This run uses the ASAP7 PDK with modified .lib files. The gates' delay, capacitance and power values were changed, so the results differ from those of the original ASAP7. The other PDK files (.lef, .gds, wire RC) are unchanged.

**src/rtl/wb_periph_mux_if.sv**
```systemverilog
// Host-side classic Wishbone bus used by wb_periph_mux.
// The slave modport is the mux's view; the master modport is the host's view.
interface wb_periph_mux_if;
  logic        wbs_cyc_i;
  logic        wbs_stb_i;
  logic        wbs_we_i;
  logic [3:0]  wbs_sel_i;
  logic [31:0] wbs_adr_i;
  logic [31:0] wbs_dat_i;
  logic        wbs_ack_o;
  logic [31:0] wbs_dat_o;

  modport slave (
    input  wbs_cyc_i,
    input  wbs_stb_i,
    input  wbs_we_i,
    input  wbs_sel_i,
    input  wbs_adr_i,
    input  wbs_dat_i,
    output wbs_ack_o,
    output wbs_dat_o
  );

  modport master (
    output wbs_cyc_i,
    output wbs_stb_i,
    output wbs_we_i,
    output wbs_sel_i,
    output wbs_adr_i,
    output wbs_dat_i,
    input  wbs_ack_o,
    input  wbs_dat_o
  );
endinterface

```
**src/rtl/wb_periph_mux.sv**
```systemverilog
// wb_periph_mux: Wishbone front-end that routes one host cycle at a time to
// the SPI or UART register bank, or to a local status CSR.
// Window offset map adr[9:8]: 0 SPI, 1 UART, 2 CSR, 3 unmapped.
// Optional feature macro WB_PERIPH_TIMEOUT_EN: when defined, a forwarded
// cycle that is not acked within TIMEOUT cycles is completed with 0xDEAD_BEEF
// and recorded in the CSR (sticky TO flag plus saturating TO count).
module wb_periph_mux #(
  parameter logic [31:0] ADDR_BASE = 32'h3000_0000,
  parameter int unsigned TIMEOUT   = 255
) (
  input  logic               wb_clk_i,
  input  logic               wb_rst_i,
  wb_periph_mux_if.slave     wbs,
  output logic [7:0]         s_adr_o,
  output logic [31:0]        s_dat_o,
  output logic               s_we_o,
  output logic [3:0]         s_sel_o,
  output logic               spi_stb_o,
  output logic               uart_stb_o,
  input  logic               spi_ack_i,
  input  logic               uart_ack_i,
  input  logic [31:0]        spi_dat_i,
  input  logic [31:0]        uart_dat_i
);

  typedef enum logic [1:0] {
    ST_IDLE = 2'd0,
    ST_FWD  = 2'd1,
    ST_ACK  = 2'd2
  } state_e;

  localparam logic [1:0]  REG_SPI  = 2'd0;
  localparam logic [1:0]  REG_UART = 2'd1;
  localparam logic [1:0]  REG_CSR  = 2'd2;
  localparam logic [15:0] CSR_ID   = 16'hA5C1;
  localparam logic [31:0] TO_DATA  = 32'hDEAD_BEEF;

  // Reject timeout values the 16-bit timer cannot represent.
  if ((TIMEOUT < 32'd2) || (TIMEOUT > 32'd65535)) begin : g_bad_timeout
    $error("wb_periph_mux: TIMEOUT must be within 2..65535");
  end

  // Status word as seen by a host read of the CSR.
  function automatic logic [31:0] csr_word(
    input logic       unm,
    input logic       to_flag,
    input logic [7:0] to_cnt
  );
    csr_word = {CSR_ID, 6'd0, unm, to_flag, to_cnt};
  endfunction

  state_e      state_q, state_d;
  logic        spi_stb_q, spi_stb_d;
  logic        uart_stb_q, uart_stb_d;
  logic [7:0]  adr_q, adr_d;
  logic [31:0] dat_q, dat_d;
  logic        we_q, we_d;
  logic [3:0]  sel_q, sel_d;
  logic        ack_q, ack_d;
  logic [31:0] rdata_q, rdata_d;
  logic        unm_flag_q, unm_flag_d;

  logic        req_hit_s;
  logic        tgt_ack_s;
  logic [31:0] tgt_dat_s;
  logic [31:0] csr_rd_s;

`ifdef WB_PERIPH_TIMEOUT_EN
  localparam logic [15:0] TO_LAST = 16'(TIMEOUT - 32'd1);

  logic [15:0] timer_q, timer_d;
  logic [7:0]  to_cnt_q, to_cnt_d;
  logic        to_flag_q, to_flag_d;
`endif

  // Request decode, target response select and CSR read value.
  always_comb begin
    req_hit_s = wbs.wbs_cyc_i && wbs.wbs_stb_i &&
                (wbs.wbs_adr_i[31:10] == ADDR_BASE[31:10]);
    // Only one strobe is ever high, so the strobe identifies the target.
    tgt_ack_s = spi_stb_q ? spi_ack_i : uart_ack_i;
    tgt_dat_s = spi_stb_q ? spi_dat_i : uart_dat_i;
`ifdef WB_PERIPH_TIMEOUT_EN
    csr_rd_s  = csr_word(unm_flag_q, to_flag_q, to_cnt_q);
`else
    csr_rd_s  = csr_word(unm_flag_q, 1'b0, 8'd0);
`endif
  end

  // Next-state and next-output logic of the IDLE/FWD/ACK controller.
  always_comb begin
    state_d    = state_q;
    spi_stb_d  = spi_stb_q;
    uart_stb_d = uart_stb_q;
    adr_d      = adr_q;
    dat_d      = dat_q;
    we_d       = we_q;
    sel_d      = sel_q;
    ack_d      = 1'b0;
    rdata_d    = rdata_q;
    unm_flag_d = unm_flag_q;
`ifdef WB_PERIPH_TIMEOUT_EN
    timer_d    = timer_q;
    to_cnt_d   = to_cnt_q;
    to_flag_d  = to_flag_q;
`endif

    case (state_q)
      ST_IDLE: begin
        if (req_hit_s) begin
          adr_d = wbs.wbs_adr_i[7:0];
          dat_d = wbs.wbs_dat_i;
          we_d  = wbs.wbs_we_i;
          sel_d = wbs.wbs_sel_i;
          case (wbs.wbs_adr_i[9:8])
            REG_SPI: begin
              spi_stb_d = 1'b1;
              state_d   = ST_FWD;
`ifdef WB_PERIPH_TIMEOUT_EN
              timer_d   = 16'd0;
`endif
            end
            REG_UART: begin
              uart_stb_d = 1'b1;
              state_d    = ST_FWD;
`ifdef WB_PERIPH_TIMEOUT_EN
              timer_d    = 16'd0;
`endif
            end
            REG_CSR: begin
              // Writes return zero data; reads return the current status.
              rdata_d    = wbs.wbs_we_i ? 32'd0 : csr_rd_s;
              unm_flag_d = (wbs.wbs_we_i && wbs.wbs_sel_i[1] && wbs.wbs_dat_i[9]) ?
                           1'b0 : unm_flag_q;
`ifdef WB_PERIPH_TIMEOUT_EN
              to_cnt_d   = (wbs.wbs_we_i && wbs.wbs_sel_i[0]) ? 8'd0 : to_cnt_q;
              to_flag_d  = (wbs.wbs_we_i && wbs.wbs_sel_i[1] && wbs.wbs_dat_i[8]) ?
                           1'b0 : to_flag_q;
`endif
              ack_d      = 1'b1;
              state_d    = ST_ACK;
            end
            default: begin
              rdata_d    = 32'd0;
              unm_flag_d = 1'b1;
              ack_d      = 1'b1;
              state_d    = ST_ACK;
            end
          endcase
        end else begin
          state_d = ST_IDLE;
        end
      end

      ST_FWD: begin
        if (!wbs.wbs_cyc_i) begin
          // Host abandoned the cycle: release the slave quietly.
          spi_stb_d  = 1'b0;
          uart_stb_d = 1'b0;
          state_d    = ST_IDLE;
        end else if (tgt_ack_s) begin
          // A real ack beats a coincident timer expiry.
          rdata_d    = we_q ? 32'd0 : tgt_dat_s;
          spi_stb_d  = 1'b0;
          uart_stb_d = 1'b0;
          ack_d      = 1'b1;
          state_d    = ST_ACK;
        end
`ifdef WB_PERIPH_TIMEOUT_EN
        else if (timer_q == TO_LAST) begin
          rdata_d    = TO_DATA;
          spi_stb_d  = 1'b0;
          uart_stb_d = 1'b0;
          to_flag_d  = 1'b1;
          to_cnt_d   = (to_cnt_q == 8'hFF) ? 8'hFF : (to_cnt_q + 8'd1);
          ack_d      = 1'b1;
          state_d    = ST_ACK;
        end else begin
          timer_d = timer_q + 16'd1;
        end
`else
        else begin
          state_d = ST_FWD;
        end
`endif
      end

      ST_ACK: begin
        state_d = ST_IDLE;
      end

      default: begin
        spi_stb_d  = 1'b0;
        uart_stb_d = 1'b0;
        state_d    = ST_IDLE;
      end
    endcase
  end

  // Controller state, latched bus and host response registers.
  always_ff @(posedge wb_clk_i) begin
    if (wb_rst_i) begin
      state_q    <= ST_IDLE;
      spi_stb_q  <= 1'b0;
      uart_stb_q <= 1'b0;
      adr_q      <= 8'd0;
      dat_q      <= 32'd0;
      we_q       <= 1'b0;
      sel_q      <= 4'd0;
      ack_q      <= 1'b0;
      rdata_q    <= 32'd0;
      unm_flag_q <= 1'b0;
    end else begin
      state_q    <= state_d;
      spi_stb_q  <= spi_stb_d;
      uart_stb_q <= uart_stb_d;
      adr_q      <= adr_d;
      dat_q      <= dat_d;
      we_q       <= we_d;
      sel_q      <= sel_d;
      ack_q      <= ack_d;
      rdata_q    <= rdata_d;
      unm_flag_q <= unm_flag_d;
    end
  end

`ifdef WB_PERIPH_TIMEOUT_EN
  // Response timer and timeout bookkeeping registers.
  always_ff @(posedge wb_clk_i) begin
    if (wb_rst_i) begin
      timer_q   <= 16'd0;
      to_cnt_q  <= 8'd0;
      to_flag_q <= 1'b0;
    end else begin
      timer_q   <= timer_d;
      to_cnt_q  <= to_cnt_d;
      to_flag_q <= to_flag_d;
    end
  end
`endif

  assign wbs.wbs_ack_o = ack_q;
  assign wbs.wbs_dat_o = rdata_q;
  assign s_adr_o       = adr_q;
  assign s_dat_o       = dat_q;
  assign s_we_o        = we_q;
  assign s_sel_o       = sel_q;
  assign spi_stb_o     = spi_stb_q;
  assign uart_stb_o    = uart_stb_q;

endmodule

```
**src/flat_wrapper.sv**
```systemverilog
// flat-port wrapper written by rule: the top's interface ports become plain ports
module wb_periph_mux_flat 
#(
  parameter logic [31:0] ADDR_BASE = 32'h3000_0000,
  parameter int unsigned TIMEOUT   = 255
)
  (wb_clk_i, wb_rst_i, s_adr_o, s_dat_o, s_we_o, s_sel_o, spi_stb_o, uart_stb_o, spi_ack_i, uart_ack_i, spi_dat_i, uart_dat_i, wbs_wbs_cyc_i, wbs_wbs_stb_i, wbs_wbs_we_i, wbs_wbs_sel_i, wbs_wbs_adr_i, wbs_wbs_dat_i, wbs_wbs_ack_o, wbs_wbs_dat_o);
  wb_periph_mux_if wbs_i ();
  input  logic wb_clk_i;
  input  logic wb_rst_i;
  output logic [7:0] s_adr_o;
  output logic [31:0] s_dat_o;
  output logic s_we_o;
  output logic [3:0] s_sel_o;
  output logic spi_stb_o;
  output logic uart_stb_o;
  input  logic spi_ack_i;
  input  logic uart_ack_i;
  input  logic [31:0] spi_dat_i;
  input  logic [31:0] uart_dat_i;
  input wire logic [$bits(wbs_i.wbs_cyc_i)-1:0] wbs_wbs_cyc_i;
  input wire logic [$bits(wbs_i.wbs_stb_i)-1:0] wbs_wbs_stb_i;
  input wire logic [$bits(wbs_i.wbs_we_i)-1:0] wbs_wbs_we_i;
  input wire logic [$bits(wbs_i.wbs_sel_i)-1:0] wbs_wbs_sel_i;
  input wire logic [$bits(wbs_i.wbs_adr_i)-1:0] wbs_wbs_adr_i;
  input wire logic [$bits(wbs_i.wbs_dat_i)-1:0] wbs_wbs_dat_i;
  output wire logic [$bits(wbs_i.wbs_ack_o)-1:0] wbs_wbs_ack_o;
  output wire logic [$bits(wbs_i.wbs_dat_o)-1:0] wbs_wbs_dat_o;
  assign wbs_i.wbs_cyc_i = wbs_wbs_cyc_i;
  assign wbs_i.wbs_stb_i = wbs_wbs_stb_i;
  assign wbs_i.wbs_we_i = wbs_wbs_we_i;
  assign wbs_i.wbs_sel_i = wbs_wbs_sel_i;
  assign wbs_i.wbs_adr_i = wbs_wbs_adr_i;
  assign wbs_i.wbs_dat_i = wbs_wbs_dat_i;
  assign wbs_wbs_ack_o = wbs_i.wbs_ack_o;
  assign wbs_wbs_dat_o = wbs_i.wbs_dat_o;
  wb_periph_mux #(.ADDR_BASE(ADDR_BASE), .TIMEOUT(TIMEOUT)) u_core (.wb_clk_i(wb_clk_i), .wb_rst_i(wb_rst_i), .wbs(wbs_i), .s_adr_o(s_adr_o), .s_dat_o(s_dat_o), .s_we_o(s_we_o), .s_sel_o(s_sel_o), .spi_stb_o(spi_stb_o), .uart_stb_o(uart_stb_o), .spi_ack_i(spi_ack_i), .uart_ack_i(uart_ack_i), .spi_dat_i(spi_dat_i), .uart_dat_i(uart_dat_i));
endmodule
```
**config.mk**
```make
export PLATFORM = asap7
export DESIGN_NAME = wb_periph_mux_flat
export DESIGN_NICKNAME = d
export VERILOG_FILES = /design/src/rtl/wb_periph_mux_if.sv /design/src/rtl/wb_periph_mux.sv /design/src/flat_wrapper.sv
export SDC_FILE = /design/constraint.sdc
export NUM_CORES = 1
export LEC_CHECK = 0
export ABC_AREA = 0
export BC_NLDM_LIB_FILES = /design/modified/asap7sc7p5t_AO_RVT_FF_nldm_211120.lib /design/modified/asap7sc7p5t_INVBUF_RVT_FF_nldm_220122.lib /design/modified/asap7sc7p5t_OA_RVT_FF_nldm_211120.lib /design/modified/asap7sc7p5t_SIMPLE_RVT_FF_nldm_211120.lib /design/modified/asap7sc7p5t_SEQ_RVT_FF_nldm_220123.lib
export BUFFER_PORTS_ARGS = -buffer_cell BUFx2_ASAP7_75t_R
export CORE_MARGIN = 3
export CORE_UTILIZATION = 50
export CORNER = BC
export DETAILED_ROUTE_END_ITERATION = 16
export PLACE_DENSITY = 0.85
export RECOVER_POWER = 50
export SLEW_MARGIN = 20
export SYNTH_ARGS = -nofsm -noshare
export SYNTH_HDL_FRONTEND = slang
export SYNTH_SLANG_ARGS = --single-unit
```
**constraint.sdc**
```tcl
# times in ps, capacitances in fF
create_clock -name wb_clk_i -period 370 [get_ports wb_clk_i]
set_input_delay 55.5 -clock wb_clk_i [delete_from_list [all_inputs] [get_ports wb_clk_i]]
set_output_delay 55.5 -clock wb_clk_i [all_outputs]
set_load 2 [all_outputs]
```
**asap7_excerpts/config.mk**
```make
# From asap7/config.mk (excerpt)
# A value set with ?= is a default, which the design's own settings replace.
export DONT_USE_CELLS          = *x1p*_ASAP7* *xp*_ASAP7*
export DONT_USE_CELLS          += SDF* ICG*
export PLACE_DENSITY ?= 0.60
export MIN_ROUTING_LAYER       ?= M2
export MIN_CLK_ROUTING_LAYER   ?= M4
export MAX_ROUTING_LAYER       ?= M7
```
**asap7_excerpts/tech.lef**
```lef
# From asap7/lef/asap7_tech_1x_201209.lef (excerpt)
LAYER M2
  TYPE ROUTING ;
  DIRECTION HORIZONTAL ;
  WIDTH 0.018 ;
  PITCH 0.045 0.036 ;
END M2
LAYER M3
  TYPE ROUTING ;
  DIRECTION VERTICAL ;
  PITCH 0.036 ;
  WIDTH 0.018 ;
END M3
LAYER M4
  TYPE ROUTING ;
  DIRECTION HORIZONTAL ;
  PITCH 0.048 ;
  WIDTH 0.024 ;
END M4
LAYER M5
  TYPE ROUTING ;
  DIRECTION VERTICAL ;
  PITCH 0.048 ;
  WIDTH 0.024 ;
END M5
LAYER M6
  TYPE ROUTING ;
  DIRECTION HORIZONTAL ;
  PITCH 0.064 ;
  WIDTH 0.032 ;
END M6
LAYER M7
  TYPE ROUTING ;
  DIRECTION VERTICAL ;
  PITCH 0.064 ;
  WIDTH 0.032 ;
  TYPE ROUTING ;
  DIRECTION VERTICAL ;
END M7
# From asap7/lef/asap7sc7p5t_28_R_1x_220121a.lef (excerpt)
SITE asap7sc7p5t
  CLASS CORE ;
  SIZE 0.054 BY 0.270 ;
END asap7sc7p5t
```
**asap7_excerpts/setRC.tcl**
```tcl
# From asap7/setRC.tcl (excerpt)
# kohm/um and fF/um, for estimates until the routed wires are extracted.
set_layer_rc -layer M2 -resistance 4.62311E-02 -capacitance 1.84542E-01
set_layer_rc -layer M3 -resistance 3.63251E-02 -capacitance 1.53955E-01
set_layer_rc -layer M4 -resistance 2.03083E-02 -capacitance 1.89434E-01
set_layer_rc -layer M5 -resistance 1.93005E-02 -capacitance 1.71593E-01
set_layer_rc -layer M6 -resistance 1.18619E-02 -capacitance 1.76146E-01
set_layer_rc -layer M7 -resistance 1.25311E-02 -capacitance 1.47030E-01
set_wire_rc -signal -resistance 3.23151E-02 -capacitance 1.73323E-01
set_wire_rc -clock -resistance 5.13971E-02 -capacitance 1.44549E-01
```
**asap7_excerpts/modified/cells.lib**
```liberty
/* Modified .lib (not the original ASAP7 values) */
/* An excerpt, not the whole library; the values are the modified ones that the flow read. It holds,
   for a selection of cell families, the type with the most instances after synthesis (run 1). It
   also covers part of the worst setup path after layout (run 1). Some of that path's arcs have
   their delay table, with only the index points near the path's slews and loads. Where several
   tables fit an arc's edges, the slowest sets its delay; tables that set no delay on this path are
   left out. Further tables are examples, with their first few index points only. All files have the
   units and conditions of the first. Other cells, attributes and tables are omitted. */
/* /design/modified/asap7sc7p5t_AO_RVT_FF_nldm_211120.lib (modified) */
library (asap7sc7p5t_AO_RVT_FF_nldm_211120) {
  delay_model : table_lookup;
  capacitive_load_unit (1,ff);
  leakage_power_unit : "1pW";
  time_unit : "1ps";
  voltage_unit : "1V";
  nom_voltage : 0.77;
  lu_table_template (delay_template_7x7_x1) {
    variable_1 : input_net_transition;
    variable_2 : total_output_net_capacitance;
  }
  cell (AO21x1_ASAP7_75t_R) {
    area : 0.08748;
    leakage_power () {
      value : 109.08;
    }
    pin (Y) {
      direction : output;
      function : "(A1 * A2) + (B)";
      timing () {
        related_pin : "A1";
        timing_sense : positive_unate;
        timing_type : combinational;
        cell_rise (delay_template_7x7_x1) {
          index_1 ("5, 10");
          index_2 ("0.72, 1.44, 2.88");
          values ( \
            "11.8133, 13.9926, 17.896", \
            "12.6544, 14.8373, 18.7356" \
          );
        }
      }
    }
    pin (A1) {
      direction : input;
      capacitance : 0.496006;
      rise_capacitance : 0.496006;
      fall_capacitance : 0.489278;
    }
    pin (A2) {
      direction : input;
      capacitance : 0.507338;
      rise_capacitance : 0.507338;
      fall_capacitance : 0.507201;
    }
    pin (B) {
      direction : input;
      capacitance : 0.50757;
      rise_capacitance : 0.501454;
      fall_capacitance : 0.50757;
    }
  }
}
/* /design/modified/asap7sc7p5t_INVBUF_RVT_FF_nldm_220122.lib (modified) */
library (asap7sc7p5t_INVBUF_RVT_FF_nldm_211120) {
  lu_table_template (delay_template_7x7_x1) {
    variable_1 : input_net_transition;
    variable_2 : total_output_net_capacitance;
  }
  power_lut_template (power_template_7x7_x1) {
    variable_1 : input_transition_time;
    variable_2 : total_output_net_capacitance;
  }
  cell (BUFx3_ASAP7_75t_R) {
    area : 0.08748;
    leakage_power () {
      value : 161.777;
    }
    pin (Y) {
      direction : output;
      function : "A";
      internal_power () {
        related_pin : "A";
        rise_power (power_template_7x7_x1) {
          index_1 ("5, 10, 20");
          index_2 ("1.44, 2.88, 5.76");
          values ( \
            "0.318467, 0.330799, 0.345665", \
            "0.307455, 0.316103, 0.328572", \
            "0.308683, 0.314609, 0.324267" \
          );
        }
      }
    }
    pin (A) {
      direction : input;
      capacitance : 0.492394;
      rise_capacitance : 0.49229;
      fall_capacitance : 0.492394;
    }
  }
  cell (BUFx6f_ASAP7_75t_R) {
    area : 0.1458;
    pin (Y) {
      direction : output;
      function : "A";
      timing () {
        related_pin : "A";
        timing_sense : positive_unate;
        timing_type : combinational;
        cell_fall (delay_template_7x7_x1) {
          index_1 ("40, 80");
          index_2 ("11.52, 23.04, 46.08");
          values ( \
            "32.7995, 39.1902, 51.1882", \
            "41.2585, 47.8727, 59.9148" \
          );
        }
      }
    }
    pin (A) {
      direction : input;
      capacitance : 0.946544;
      rise_capacitance : 0.946544;
      fall_capacitance : 0.94403;
    }
  }
  cell (INVx1_ASAP7_75t_R) {
    area : 0.04374;
    leakage_power () {
      value : 23.4837;
    }
    pin (Y) {
      direction : output;
      function : "!A";
      timing () {
        related_pin : "A";
        timing_sense : negative_unate;
        timing_type : combinational;
        cell_rise (delay_template_7x7_x1) {
          index_1 ("5, 10");
          index_2 ("0.72, 1.44, 2.88");
          values ( \
            "6.43508, 8.88193, 13.6732", \
            "8.26634, 10.9655, 15.7353" \
          );
        }
      }
    }
    pin (A) {
      direction : input;
      capacitance : 0.567484;
      rise_capacitance : 0.567453;
      fall_capacitance : 0.567484;
    }
  }
}
/* /design/modified/asap7sc7p5t_OA_RVT_FF_nldm_211120.lib (modified) */
library (asap7sc7p5t_OA_RVT_FF_nldm_211120) {
  lu_table_template (delay_template_7x7_x1) {
    variable_1 : input_net_transition;
    variable_2 : total_output_net_capacitance;
  }
  power_lut_template (power_template_7x7_x1) {
    variable_1 : input_transition_time;
    variable_2 : total_output_net_capacitance;
  }
  cell (OA211x2_ASAP7_75t_R) {
    area : 0.11664;
    leakage_power () {
      value : 119.758;
    }
    pin (Y) {
      direction : output;
      function : "(A1 * B * C) + (A2 * B * C)";
      timing () {
        related_pin : "B";
        timing_sense : positive_unate;
        timing_type : combinational;
        when : "(A1 * !A2 * C)";
        cell_rise (delay_template_7x7_x1) {
          index_1 ("20, 40");
          index_2 ("1.44, 2.88, 5.76");
          values ( \
            "32.6271, 36.6785, 43.4109", \
            "37.3375, 41.4234, 48.2447" \
          );
        }
      }
      internal_power () {
        related_pin : "C";
        when : "(!A1 * A2 * B)";
        rise_power (power_template_7x7_x1) {
          index_1 ("5, 10, 20");
          index_2 ("1.44, 2.88, 5.76");
          values ( \
            "0.210428, 0.215929, 0.224396", \
            "0.208476, 0.213791, 0.222331", \
            "0.206054, 0.210544, 0.213163" \
          );
        }
      }
    }
    pin (A1) {
      direction : input;
      capacitance : 0.432933;
      rise_capacitance : 0.429311;
      fall_capacitance : 0.432933;
    }
    pin (A2) {
      direction : input;
      capacitance : 0.456335;
      rise_capacitance : 0.456054;
      fall_capacitance : 0.456335;
    }
    pin (B) {
      direction : input;
      capacitance : 0.349614;
      rise_capacitance : 0.349614;
      fall_capacitance : 0.344233;
    }
    pin (C) {
      direction : input;
      capacitance : 0.357809;
      rise_capacitance : 0.357809;
      fall_capacitance : 0.351314;
    }
  }
}
/* /design/modified/asap7sc7p5t_SIMPLE_RVT_FF_nldm_211120.lib (modified) */
library (asap7sc7p5t_SIMPLE_RVT_FF_nldm_250407) {
  lu_table_template (delay_template_7x7) {
    variable_1 : input_net_transition;
    variable_2 : total_output_net_capacitance;
  }
  cell (AND2x2_ASAP7_75t_R) {
    area : 0.08748;
    cell_leakage_power : 77.6811;
    leakage_power () {
      value : 77.6811;
    }
    pin (Y) {
      direction : output;
      function : "(A * B)";
      timing () {
        related_pin : "A";
        timing_sense : positive_unate;
        timing_type : combinational;
        cell_rise (delay_template_7x7) {
          index_1 ("5, 10");
          index_2 ("1.44, 2.88, 5.76");
          values ( \
            "18.3248, 21.4625, 26.8751", \
            "19.5479, 22.6826, 28.0881" \
          );
        }
      }
    }
    pin (A) {
      direction : input;
      capacitance : 0.458077;
      rise_capacitance : 0.458077;
      fall_capacitance : 0.448931;
    }
    pin (B) {
      direction : input;
      capacitance : 0.467379;
      rise_capacitance : 0.466673;
      fall_capacitance : 0.467379;
    }
  }
  cell (NAND2x1_ASAP7_75t_R) {
    area : 0.08748;
    cell_leakage_power : 98.5808;
    leakage_power () {
      value : 98.5808;
    }
    pin (Y) {
      direction : output;
      function : "(!A) + (!B)";
      timing () {
        related_pin : "B";
        timing_sense : negative_unate;
        timing_type : combinational;
        cell_fall (delay_template_7x7) {
          index_1 ("40, 80, 160");
          index_2 ("0.72, 1.44");
          values ( \
            "15.7742, 21.4863", \
            "18.3617, 25.7411", \
            "19.7468, 29.6842" \
          );
        }
      }
    }
    pin (A) {
      direction : input;
      capacitance : 1.04661;
      rise_capacitance : 1.04661;
      fall_capacitance : 1.01395;
    }
    pin (B) {
      direction : input;
      capacitance : 1.04813;
      rise_capacitance : 1.04657;
      fall_capacitance : 1.04813;
    }
  }
  cell (NOR2x1_ASAP7_75t_R) {
    area : 0.08748;
    cell_leakage_power : 35.7809;
    leakage_power () {
      value : 35.7809;
    }
    pin (Y) {
      direction : output;
      function : "(!A * !B)";
      timing () {
        related_pin : "A";
        timing_sense : negative_unate;
        timing_type : combinational;
        cell_rise (delay_template_7x7) {
          index_1 ("5, 10");
          index_2 ("0.72, 1.44");
          values ( \
            "10.3653, 13.2512", \
            "12.2271, 15.2051" \
          );
        }
      }
    }
    pin (A) {
      direction : input;
      capacitance : 0.904235;
      rise_capacitance : 0.873783;
      fall_capacitance : 0.904235;
    }
    pin (B) {
      direction : input;
      capacitance : 0.916478;
      rise_capacitance : 0.916478;
      fall_capacitance : 0.914851;
    }
  }
  cell (OR4x1_ASAP7_75t_R) {
    area : 0.10206;
    cell_leakage_power : 64.1927;
    leakage_power () {
      value : 64.1927;
    }
    pin (Y) {
      direction : output;
      function : "(A) + (B) + (C) + (D)";
      timing () {
        related_pin : "D";
        timing_sense : positive_unate;
        timing_type : combinational;
        cell_fall (delay_template_7x7) {
          index_1 ("20, 40");
          index_2 ("0.72, 1.44, 2.88");
          values ( \
            "26.1119, 28.8224, 33.2421", \
            "28.3459, 31.1139, 35.5973" \
          );
        }
      }
    }
    pin (A) {
      direction : input;
      capacitance : 0.597806;
      rise_capacitance : 0.597806;
      fall_capacitance : 0.596396;
    }
    pin (B) {
      direction : input;
      capacitance : 0.558417;
      rise_capacitance : 0.547951;
      fall_capacitance : 0.558417;
    }
    pin (C) {
      direction : input;
      capacitance : 0.557224;
      rise_capacitance : 0.545696;
      fall_capacitance : 0.557224;
    }
    pin (D) {
      direction : input;
      capacitance : 0.573703;
      rise_capacitance : 0.56117;
      fall_capacitance : 0.573703;
    }
  }
}
/* /design/modified/asap7sc7p5t_SEQ_RVT_FF_nldm_220123.lib (modified) */
library (asap7sc7p5t_SEQ_RVT_FF_nldm_220123) {
  lu_table_template (delay_template_7x7) {
    variable_1 : input_net_transition;
    variable_2 : total_output_net_capacitance;
  }
  power_lut_template (passive_power_template_7x1) {
    variable_1 : input_transition_time;
  }
  cell (DFFHQNx1_ASAP7_75t_R) {
    area : 0.2916;
    leakage_power () {
      value : 179.331;
    }
    pin (QN) {
      direction : output;
      function : "IQN";
      timing () {
        related_pin : "CLK";
        timing_sense : non_unate;
        timing_type : rising_edge;
        cell_rise (delay_template_7x7) {
          index_1 ("20, 40");
          index_2 ("5.76, 11.52");
          values ( \
            "101.536, 130.577", \
            "108.286, 137.327" \
          );
        }
      }
    }
    pin (CLK) {
      direction : input;
      capacitance : 0.459369;
      rise_capacitance : 0.455355;
      fall_capacitance : 0.459369;
      internal_power () {
        when : "(!D * !QN)";
        fall_power (passive_power_template_7x1) {
          index_1 ("5, 10, 20");
          values ( \
            "0.970818, 0.962981, 0.956007" \
          );
        }
      }
    }
    pin (D) {
      direction : input;
      capacitance : 0.546788;
      rise_capacitance : 0.546788;
      fall_capacitance : 0.544945;
    }
    ff (IQN,IQNN) {
      clocked_on : "CLK";
      next_state : "!D";
    }
  }
}
```
# results with the modified .lib
# Word-level counts from Yosys, hierarchy flattened
# Cells that the tools add are included.
# classes
eq_ne,13
n_reduce_logical,13
mux,29
bitwise_logic,2
# ops
cell,n
32-bit two-way mux,6
32-bit case mux with 2 select lines,2
22-bit by 20-bit == test with 1-bit output (second input constant),1
1-bit two-way mux,12
4-bit AND reduction,3
2-bit two-way mux,4
2-bit inequality test (second input constant),4
2-bit by 1-bit inequality test with 1-bit output (second input constant),3
1-bit case mux with 3 select lines,2
5-bit AND reduction,1
2-bit by 1-bit == test with 1-bit output (second input constant),2
2-bit == test (second input constant),2
1-bit logical AND,4
2-bit zero test,2
1-bit case mux with 2 select lines,2
2-bit case mux with 2 select lines,1
3-bit by 2-bit inequality test with 1-bit output (second input constant),1
1-bit inverter,2
2-bit AND reduction,1
2-bit nonzero test,1
2-bit OR reduction,1
# word_totals
in_bits,139
ff_bits,83

# Depth between registers and ports, before layout
# Gate-level depths: netlist (run 1).
# depth
ltp_word,5
mapped_depth,9
ltp_nobuf,5

# Worst setup path after synthesis (run 1)
# Ideal clock, no wire load.
# synth_path
kind,register to register
from,"register, netlist name u_core.wbs.wbs_ack_o"
to,"register u_core.rdata_q[29], in the netlist u_core.wbs.wbs_dat_o[29]"
period_less_slack_ps,280.6
t_required_ps,342.9
slack_ps,89.4
arrival_ps,253.5
stages_incl_launch_ff,9
n_path_buf,3
cell_sequence,DFFHQNx1 BUFx4f NAND3x1 OR4x1 OR4x2 NAND2x2 BUFx6f OA211x2 BUFx6f
# synth_lines
item,line_no,rtl
to (signal assigned),wb_periph_mux.sv:222,rdata_q <= rdata_d;
to (decl),wb_periph_mux.sv:60,"logic [31:0] rdata_q, rdata_d;"

# Cells and area after synthesis (run 1), for the excerpt's cell types
# synth_cell_usage
cell_type,n,area_um2
INVx1,89,3.893
DFFHQNx1,82,23.911
OA211x2,54,6.299
BUFx3,52,4.549
NAND2x1,48,4.199
AO21x1,35,3.062
AND2x2,33,2.887
NOR2x1,28,2.449
OR4x1,8,0.816
BUFx6f,4,0.583
types not in the excerpt (20),123,12.918
all cells,556,65.566

# Cell delays on the worst setup path of the routed design (run 1)
# Loads are pin plus wire capacitance. Wire resistance can move a delay away from a plain table lookup.
# layout_path_start
kind,register to register
launch_clk_at_ps,59.0
# layout_path_arcs
cell_type,arc,edge_in_out,input_wire_delay_ps,input_slew_ps,fanout,load_cap_fF,cell_delay_ps,t_out_ps
DFFHQNx1,CLK to QN,rise to rise,0.0,22.2,8,6.27,104.5,163.4
NAND2x1,B to Y,rise to fall,0.8,83.6,1,0.71,18.3,182.5
OR4x1,D to Y,fall to fall,0.1,29.9,1,0.86,27.7,210.3
OR4x2,D to Y,fall to fall,0.1,10.1,23,20.66,55.8,266.2
BUFx6f,A to Y,fall to fall,3.9,61.9,22,18.60,39.7,309.8
NAND2x1,B to Y,fall to rise,3.7,31.3,1,0.67,20.4,333.8
OA211x2,B to Y,rise to rise,0.1,27.5,1,0.61,32.0,365.9
# layout_capture
arrival_ps,365.9
t_required_ps,414.4
slack_ps,48.5

# results with the modified .lib
==> results.sh, run 1 <==
export IMPL_drt_wl_total_um=1950
export IMPL_synth_comb_area_leader="compound AO/OA/AOI/OAI gates"
export IMPL_insertion_delay_ps=59
export IMPL_yosysWarnings=1
export IMPL_rsz0062_at_grt="no"
export IMPL_crit_type="register to register"
export IMPL_worstHoldPathType="primary input to register"
export IMPL_holdWs_ps=6.27
export IMPL_clockBufferDepth=2
export IMPL_antenna_left=0
export IMPL_nets=836
export IMPL_grt_overflow_total=0
export IMPL_synth_flop_cell="DFFHQNx1"
export IMPL_die_w_um=17.5
export IMPL_synth_compound_area_frac=0.246
export IMPL_fin_ws_ps=48.5
export IMPL_cts_sinks=82
export IMPL_multi_input_area_um2=28.7
export IMPL_power_leakage_nw=59.3
export IMPL_drv_cap=0
export IMPL_finalCritPeriodShare=0.869
export IMPL_yosys_top_cells_area="DFFHQNx1 (36%), OA211x2 (9.6%), BUFx3 (6.9%)"
export IMPL_grt_pass1_wl_um=2800
export IMPL_gp_congestion=0.547
export IMPL_slew_headroom=0.510
export IMPL_r2r_start="u_core.wbs.wbs_ack_o$_SDFF_PP0_"
export IMPL_p_clk_frac=0.280
export IMPL_switching_power_mw=0.123
export IMPL_peakVddDrop_v=0.00251
export IMPL_regArea_um2=23.9
export IMPL_port_buffers=218
export IMPL_yosys_area_share_adder=0
export IMPL_drv_slew=0
export IMPL_hpwl_um=1590
export IMPL_end_kind="register"
export IMPL_fill_cells=650
export IMPL_yosys_area_share_xor_xnor=0
export IMPL_crit_required_ps=414
export IMPL_crit_start="u_core.wbs.wbs_ack_o$_SDFF_PP0_"
export IMPL_dp_slack_ps=51.3
export IMPL_crit_chain="NAND2x1, OR4x1, OR4x2, BUFx6f, NAND2x1, OA211x2"
export IMPL_final_common_cell="BUFx2"
export IMPL_die_area_um2=305
export IMPL_internal_power_mw=0.564
export IMPL_sw_frac_of_total=0.180
export IMPL_drc_errors=0
export IMPL_final_cell_mix="BUFx2 (219), INVx1 (89), DFFHQNx1 (82)"
export IMPL_start_util=0.520
export IMPL_critPathLaunchType="register"
export IMPL_total_power_mw=0.687
export IMPL_critPathSlowestCell="DFFHQNx1"
export IMPL_max_freq_ghz=3.11
export IMPL_hold_path_startpoint="wbs_wbs_adr_i[8]"
export IMPL_regToRegSetupSlack_ps=48
export IMPL_design_area_um2=77.7
export IMPL_reg2reg_depth=6
export IMPL_netlist_area_um2=65.6
export IMPL_grt_start_max_net_pins=84
export IMPL_avgSynthCellArea_um2=0.118
export IMPL_wl_m4_um=434
export IMPL_tightest_slew_ps=157
export IMPL_synth_top_area_cell="DFFHQNx1"
export IMPL_cts_tree="done"
export IMPL_synthDistinctLibCells=30
export IMPL_drtPass1Iterations=4
export IMPL_wl_m3_um=727
export IMPL_post_cts_resized=0
export IMPL_syn_nets=695
export IMPL_cts_clk_slew_worst_paths_ps=22
export IMPL_cts_htree_levels=3
export IMPL_globalRouteTotalUtil=0.0741
export IMPL_syn_inst=556
export IMPL_cts_buffers=9
export IMPL_setup_violations=0
export IMPL_hold_path_depth=2
export IMPL_ys_async_sr_fraction=0
export IMPL_grt_pass1_vias=5041
export IMPL_critPathMaxStageDelay_ps=104
export IMPL_netlist_area_leader_share=0.365
export IMPL_hold_viol=0
export IMPL_crit_arrival_ps=366
export IMPL_io_pins=219
export IMPL_cp_common_cell="NAND2x1"
export IMPL_core_area_um2=126
export IMPL_tns_ps=0
export IMPL_drive_above_1_share=0.517
export IMPL_fin_crit_ps=322
export IMPL_wl_per_cell_um=2.49
export IMPL_hold_end="u_core.unm_flag_q$_SDFFE_PP0P_"
export IMPL_dr_first_iter_drc_count=153
export IMPL_crit_fanout=23
export IMPL_timing_rr_end="u_core.s_dat_o[5]$_SDFFE_PP0P_"
export IMPL_syn2layout_area_growth_pct=18.5
export IMPL_yosys_area_share_simple=0.191
export IMPL_die_y_um=17.5
export IMPL_pwr_share_seq=0.641
export IMPL_vias_per_cell=6.72
export IMPL_postPlaceCellArea_um2=76.0
export IMPL_num_vias=5268
export IMPL_row_count=41
export IMPL_num_antenna_cells=0
export IMPL_cts_setup_buffers=0
export IMPL_cts_root_buf="BUFx4"
export IMPL_status="finished clean"
export IMPL_yosysSeqAreaShare=0.365
export IMPL_skew_ps=2.93
export IMPL_power_frac_comb=0.079
export IMPL_ys_seq_elements=82
export IMPL_powerDensity_nw_per_um2=8840
export IMPL_wl_m2_um=562
export IMPL_holdBufCountCts=0
==> Yosys cell counts (2+ instances only) <==
cell type	instances
INVx1	89
DFFHQNx1	82
OA211x2	54
BUFx3	52
NAND2x1	48
BUFx2	38
AO21x1	35
AND2x2	33
NOR2x1	28
AO32x1	24
OA21x2	23
AO221x1	8
OR4x1	8
AND3x1	7
BUFx12f	4
BUFx6f	4
OR2x2	3
OR3x1	3
NAND2x2	2
==> power by group through the flow <==
| stage | clock, mW | sequential [mW] | combinational [mW] |
|---|---|---|---|
| floorplan | 0 | 0.459 | 0.0243 |
| global placement | 0 | 0.459 | 0.0534 |
| detailed placement | 0 | 0.459 | 0.0541 |
| CTS | 0.196 | 0.441 | 0.0542 |
| global route | 0.206 | 0.441 | 0.0566 |
| finish | 0.192 | 0.441 | 0.0543 |
==> per-stage QoR <==
step / utilization / cells
6_report: 0.616 / 784
2_1_floorplan: - / 556
3_3_place_gp: 0.602 / 768
5_1_grt: 0.616 / 784
4_1_cts: 0.616 / 784
3_5_place_dp: 0.602 / 768
==> worst max path at each step <==
stage	endpoint	slack (ps)	cells after the start
5_1_grt	u_core.s_dat_o[31]$_SDFFE_PP0P_	38	6
2_1_floorplan	u_core.wbs.wbs_dat_o[29]$_SDFFE_PP0P_	89	8
6_report	u_core.s_dat_o[5]$_SDFFE_PP0P_	48	6
4_1_cts	u_core.wbs.wbs_dat_o[29]$_SDFFE_PP0P_	51	5
3_3_place_gp	u_core.s_adr_o[2]$_SDFFE_PP0P_	59	6
3_5_place_dp	u_core.s_dat_o[5]$_SDFFE_PP0P_	51	6
==> routing by layer <==
layer | vias to the layer above | track usage | share of wire
M7 | - | 0 | 0
M3 | 456 | 0.119 | 0.37
M4 | 130 | 0.0780 | 0.22
M2 | 2598 | 0.126 | 0.29
M5 | 8 | 0.0504 | 0.12
M6 | 6 | 0 | 0
M1 | 2070 | - | -
==> registers in the layout (all words and copies together), names as in the netlist <==
signal	count
u_core.s_adr_o	8
u_core.s_dat_o	32
u_core.s_sel_o	4
u_core.s_we_o	1
u_core.spi_stb_o	1
u_core.state_q	1
u_core.uart_stb_o	1
u_core.unm_flag_q	1
u_core.wbs.wbs_ack_o	1
u_core.wbs.wbs_dat_o	32
==> area by class of cell <==
cell class | instances | share of cell area
timing repair buffer | 229 | 0.220
clock buffer | 12 | 0.0182
inverter | 89 | 0.0501
tap | 82 | 0.0308
clock inverter | 4 | 0.00413
multi-input combinational | 286 | 0.369
sequential | 82 | 0.308
==> critical path: cells and delay by family (launching register included) <==
kind / cells / cell delay, ps
DFF: 1 / 104
AOI/OAI and AO/OA: 1 / 32
and+or+nand+nor: 4 / 122
buffers and inverters: 1 / 40
==> cell families after synthesis <==
logic type / count (synthesis)
compound gates: 148
buf+inv: 188
simple gates: 138
flops: 82
No activity file was read; power rests on OpenSTA's default activity.
==> run 2, diff against run 1 <==
--- a/config.mk
+++ b/config.mk
@@ -5,14 +5,14 @@
 export SDC_FILE = /design/constraint.sdc
 export NUM_CORES = 1
 export LEC_CHECK = 0
-export ABC_AREA = 0
+export ABC_AREA = 1
 export BC_NLDM_LIB_FILES = /design/modified/asap7sc7p5t_AO_RVT_FF_nldm_211120.lib /design/modified/asap7sc7p5t_INVBUF_RVT_FF_nldm_220122.lib /design/modified/asap7sc7p5t_OA_RVT_FF_nldm_211120.lib /design/modified/asap7sc7p5t_SIMPLE_RVT_FF_nldm_211120.lib /design/modified/asap7sc7p5t_SEQ_RVT_FF_nldm_220123.lib
 export BUFFER_PORTS_ARGS = -buffer_cell BUFx2_ASAP7_75t_R
 export CORE_MARGIN = 3
 export CORE_UTILIZATION = 50
 export CORNER = BC
 export DETAILED_ROUTE_END_ITERATION = 16
-export PLACE_DENSITY = 0.85
+export PLACE_DENSITY = 0.83
 export RECOVER_POWER = 50
 export SLEW_MARGIN = 20
 export SYNTH_ARGS = -nofsm -noshare
# results with the modified .lib
==> run 2 against run 1 <==
  * First-iteration DRC count up 5.9%
  * Sequential share of layout area decreased by 4.7 points
  * Design area up 18%
  * Core utilization rose by 4.2 points
  * Sequential power barely moved
  * Critical path depth up 1
  * Synthesized area up 11%
  * Synthesized cell count is 9.5% higher
  * Critical path type unchanged
  * Worst hold slack worse by 4.1 ps
  * Die area increased by 6.9%
  * Non-clock buffer count is 27 higher
  * Power increased by 1.8%
==> results.sh, run 2 <==
export IMPL_status="finished clean"
export IMPL_yosys_area_share_simple=0.143
export IMPL_yosysSeqAreaShare=0.330
export IMPL_drv_cap=0
export IMPL_yosys_area_share_adder=0
export IMPL_dp_slack_ps=74.9
export IMPL_fin_ws_ps=56.3
export IMPL_wl_m3_um=827
export IMPL_critPathSlowestCell="DFFHQNx1"
export IMPL_globalRouteTotalUtil=0.0776
export IMPL_design_area_um2=91.6
export IMPL_crit_chain="AND2x2, INVx1, OR4x1, INVx4, AOI211x1, INVx1, AOI21x1"
export IMPL_io_pins=219
export IMPL_critPathBufInv=3
export IMPL_die_w_um=18.0
export IMPL_cts_root_buf="BUFx4"
export IMPL_worstHoldPathType="primary input to register"
export IMPL_antenna_left=0
export IMPL_synth_top_area_cell="DFFHQNx1"
export IMPL_vias_per_cell=6.41
export IMPL_die_y_um=18.0
export IMPL_port_buffers=218
export IMPL_drive_above_1_share=0.402
export IMPL_fin_crit_ps=314
export IMPL_synthDistinctLibCells=27
export IMPL_powerDensity_nw_per_um2=7640
export IMPL_wl_per_cell_um=2.31
export IMPL_cts_sinks=82
export IMPL_yosysWarnings=1
export IMPL_critPathMaxStageDelay_ps=92
export IMPL_crit_type="register to register"
export IMPL_avgSynthCellArea_um2=0.119
export IMPL_drv_slew=0
export IMPL_tightest_slew_ps=163
export IMPL_cp_common_cell="INVx1"
export IMPL_grt_pass1_vias=5811
export IMPL_peakVddDrop_v=0.00331
export IMPL_yosys_top_cells_area="DFFHQNx1 (33%), AOI211x1 (15%), AOI21x1 (15%)"
export IMPL_drc_errors=0
export IMPL_clockBufferDepth=2
export IMPL_start_util=0.521
export IMPL_dr_first_iter_drc_count=162
export IMPL_top_layer="M5"
export IMPL_yosys_area_share_xor_xnor=0
export IMPL_netlist_area_um2=72.5
export IMPL_syn_inst=609
export IMPL_gp_congestion=0.585
export IMPL_cts_tree="done"
export IMPL_crit_fanout=33
export IMPL_row_count=43
export IMPL_core_area_um2=139
export IMPL_final_cell_mix="BUFx2 (244), INVx1 (152), AOI21x1 (91)"
export IMPL_power_leakage_nw=60.3
export IMPL_num_vias=5894
export IMPL_grt_start_max_net_pins=45
export IMPL_hold_viol=0
export IMPL_crit_required_ps=411
export IMPL_grt_overflow_total=0
export IMPL_setup_violations=0
export IMPL_ys_async_sr_fraction=0
export IMPL_insertion_delay_ps=60
export IMPL_final_common_cell="BUFx2"
export IMPL_synth_flop_cell="DFFHQNx1"
export IMPL_critPathLaunchType="register"
export IMPL_die_area_um2=326
export IMPL_yosys_top_cells_count="INVx1 (152), AOI21x1 (91), DFFHQNx1 (82)"
export IMPL_drtPass1Iterations=4
export IMPL_wl_m4_um=456
export IMPL_cts_setup_buffers=0
export IMPL_finalCritPeriodShare=0.848
export IMPL_crit_family="flip-flops"
export IMPL_fill_cells=695
export IMPL_nets=967
export IMPL_postPlaceCellArea_um2=87.9
export IMPL_drt_wl_total_um=2120
export IMPL_netlist_area_leader_share=0.330
export IMPL_syn_nets=748
export IMPL_tns_ps=0
export IMPL_grt_pass1_wl_um=3160
export IMPL_ys_seq_elements=82
export IMPL_crit_arrival_ps=355
export IMPL_holdWs_ps=2.19
export IMPL_cts_htree_levels=3
export IMPL_cts_buffers=9
export IMPL_rsz0062_at_grt="no"
export IMPL_yosysMostFrequentCell="INVx1"
export IMPL_synth_compound_area_frac=0.373
export IMPL_skew_ps=3.61
export IMPL_syn2layout_area_growth_pct=26.3
export IMPL_wl_m2_um=653
export IMPL_max_freq_ghz=3.19
export IMPL_hpwl_um=1740
export IMPL_cts_clk_slew_worst_paths_ps=25
export IMPL_slew_headroom=0.489
export IMPL_num_antenna_cells=0
export IMPL_synth_comb_area_leader="compound AO/OA/AOI/OAI gates"
export IMPL_end_kind="register"
run 2: cell types whose count changed after synthesis, moves of 4 or more:
cell | before | now
AOI21x1 | 1 | 91
AOI211x1 | 0 | 63
INVx1 | 89 | 152
OA211x2 | 54 | 1
BUFx3 | 52 | 16
AO32x1 | 24 | 0
NAND2x1 | 48 | 27
BUFx2 | 38 | 22
AO221x1 | 8 | 0
OA21x2 | 23 | 16
AND3x1 | 7 | 1
NOR2x1 | 28 | 34
BUFx12f | 4 | 0
run 2: stage by stage:
stage / utilization / power (mW) / instances
after floorplan: - / 0.491 / 609
after global placement: 0.631 / 0.522 / 877
after detailed placement: 0.631 / 0.522 / 877
after CTS: 0.656 / 0.701 / 914
after global routing: 0.658 / 0.714 / 919
final: 0.658 / 0.700 / 919
run 2: cells by family after synthesis:
kind of cell	count (synthesis)
AO/OA/AOI/OAI	208
buffers and inverters	204
AND/OR/NAND/NOR	115
flip-flops	82
run 2: where the power goes:
group	leakage [nW]	internal, mW	total (mW)	switching, mW
sequential	16.1	0.441	0.441	0.0000000195
combinational	42.8	0.0411	0.0692	0.0280
clock	1.36	0.0716	0.190	0.118
run 2: cell type report:
cell class,instances,area (µm²),area share
clock buffer,10,1.06,0.0116
sequential,82,23.9,0.261
multi-input combinational,323,37.4,0.408
inverter,156,6.93,0.0756
timing repair buffer,256,19.0,0.208
tap,86,2.51,0.0274
clock inverter,6,0.816,0.00891
run 2: tightest hold or removal path: cells and delay by family:
kind	cells	cell delay, ps
AO/OA/AOI/OAI	1	7
AND/OR/NAND/NOR	1	11
buffers and inverters	1	14
run 2: worst paths after layout:
| kind | from | to | slack [ps] | depth (start not counted) |
|---|---|---|---|---|
| setup reg to reg | u_core.state_q[0]$_SDFF_PP0_ | u_core.wbs.wbs_dat_o[14]$_SDFFE_PP0P_ | 56 | 7 |
| hold reg to reg | u_core.s_dat_o[3]$_SDFFE_PP0P_ | u_core.s_dat_o[3]$_SDFFE_PP0P_ | 63 | 1 |
| hold / removal | wbs_wbs_dat_i[2] | u_core.s_dat_o[2]$_SDFFE_PP0P_ | 2 | 3 |
| setup / recovery | u_core.state_q[0]$_SDFF_PP0_ | u_core.wbs.wbs_dat_o[14]$_SDFFE_PP0P_ | 56 | 7 |
run 2: repair_timing:
action	in CTS	in global routing
gates resized for setup	0	0
hold buffers	21	5
endpoints found under the hold margin	21	5
run 2: per-layer routing:
layer	vias to the layer above	track usage
M1	2368	-
M2	2972	0.140
M3	435	0.131
M4	119	0.0778
M5	0	0.0396
M6	0	0
M7	-	0
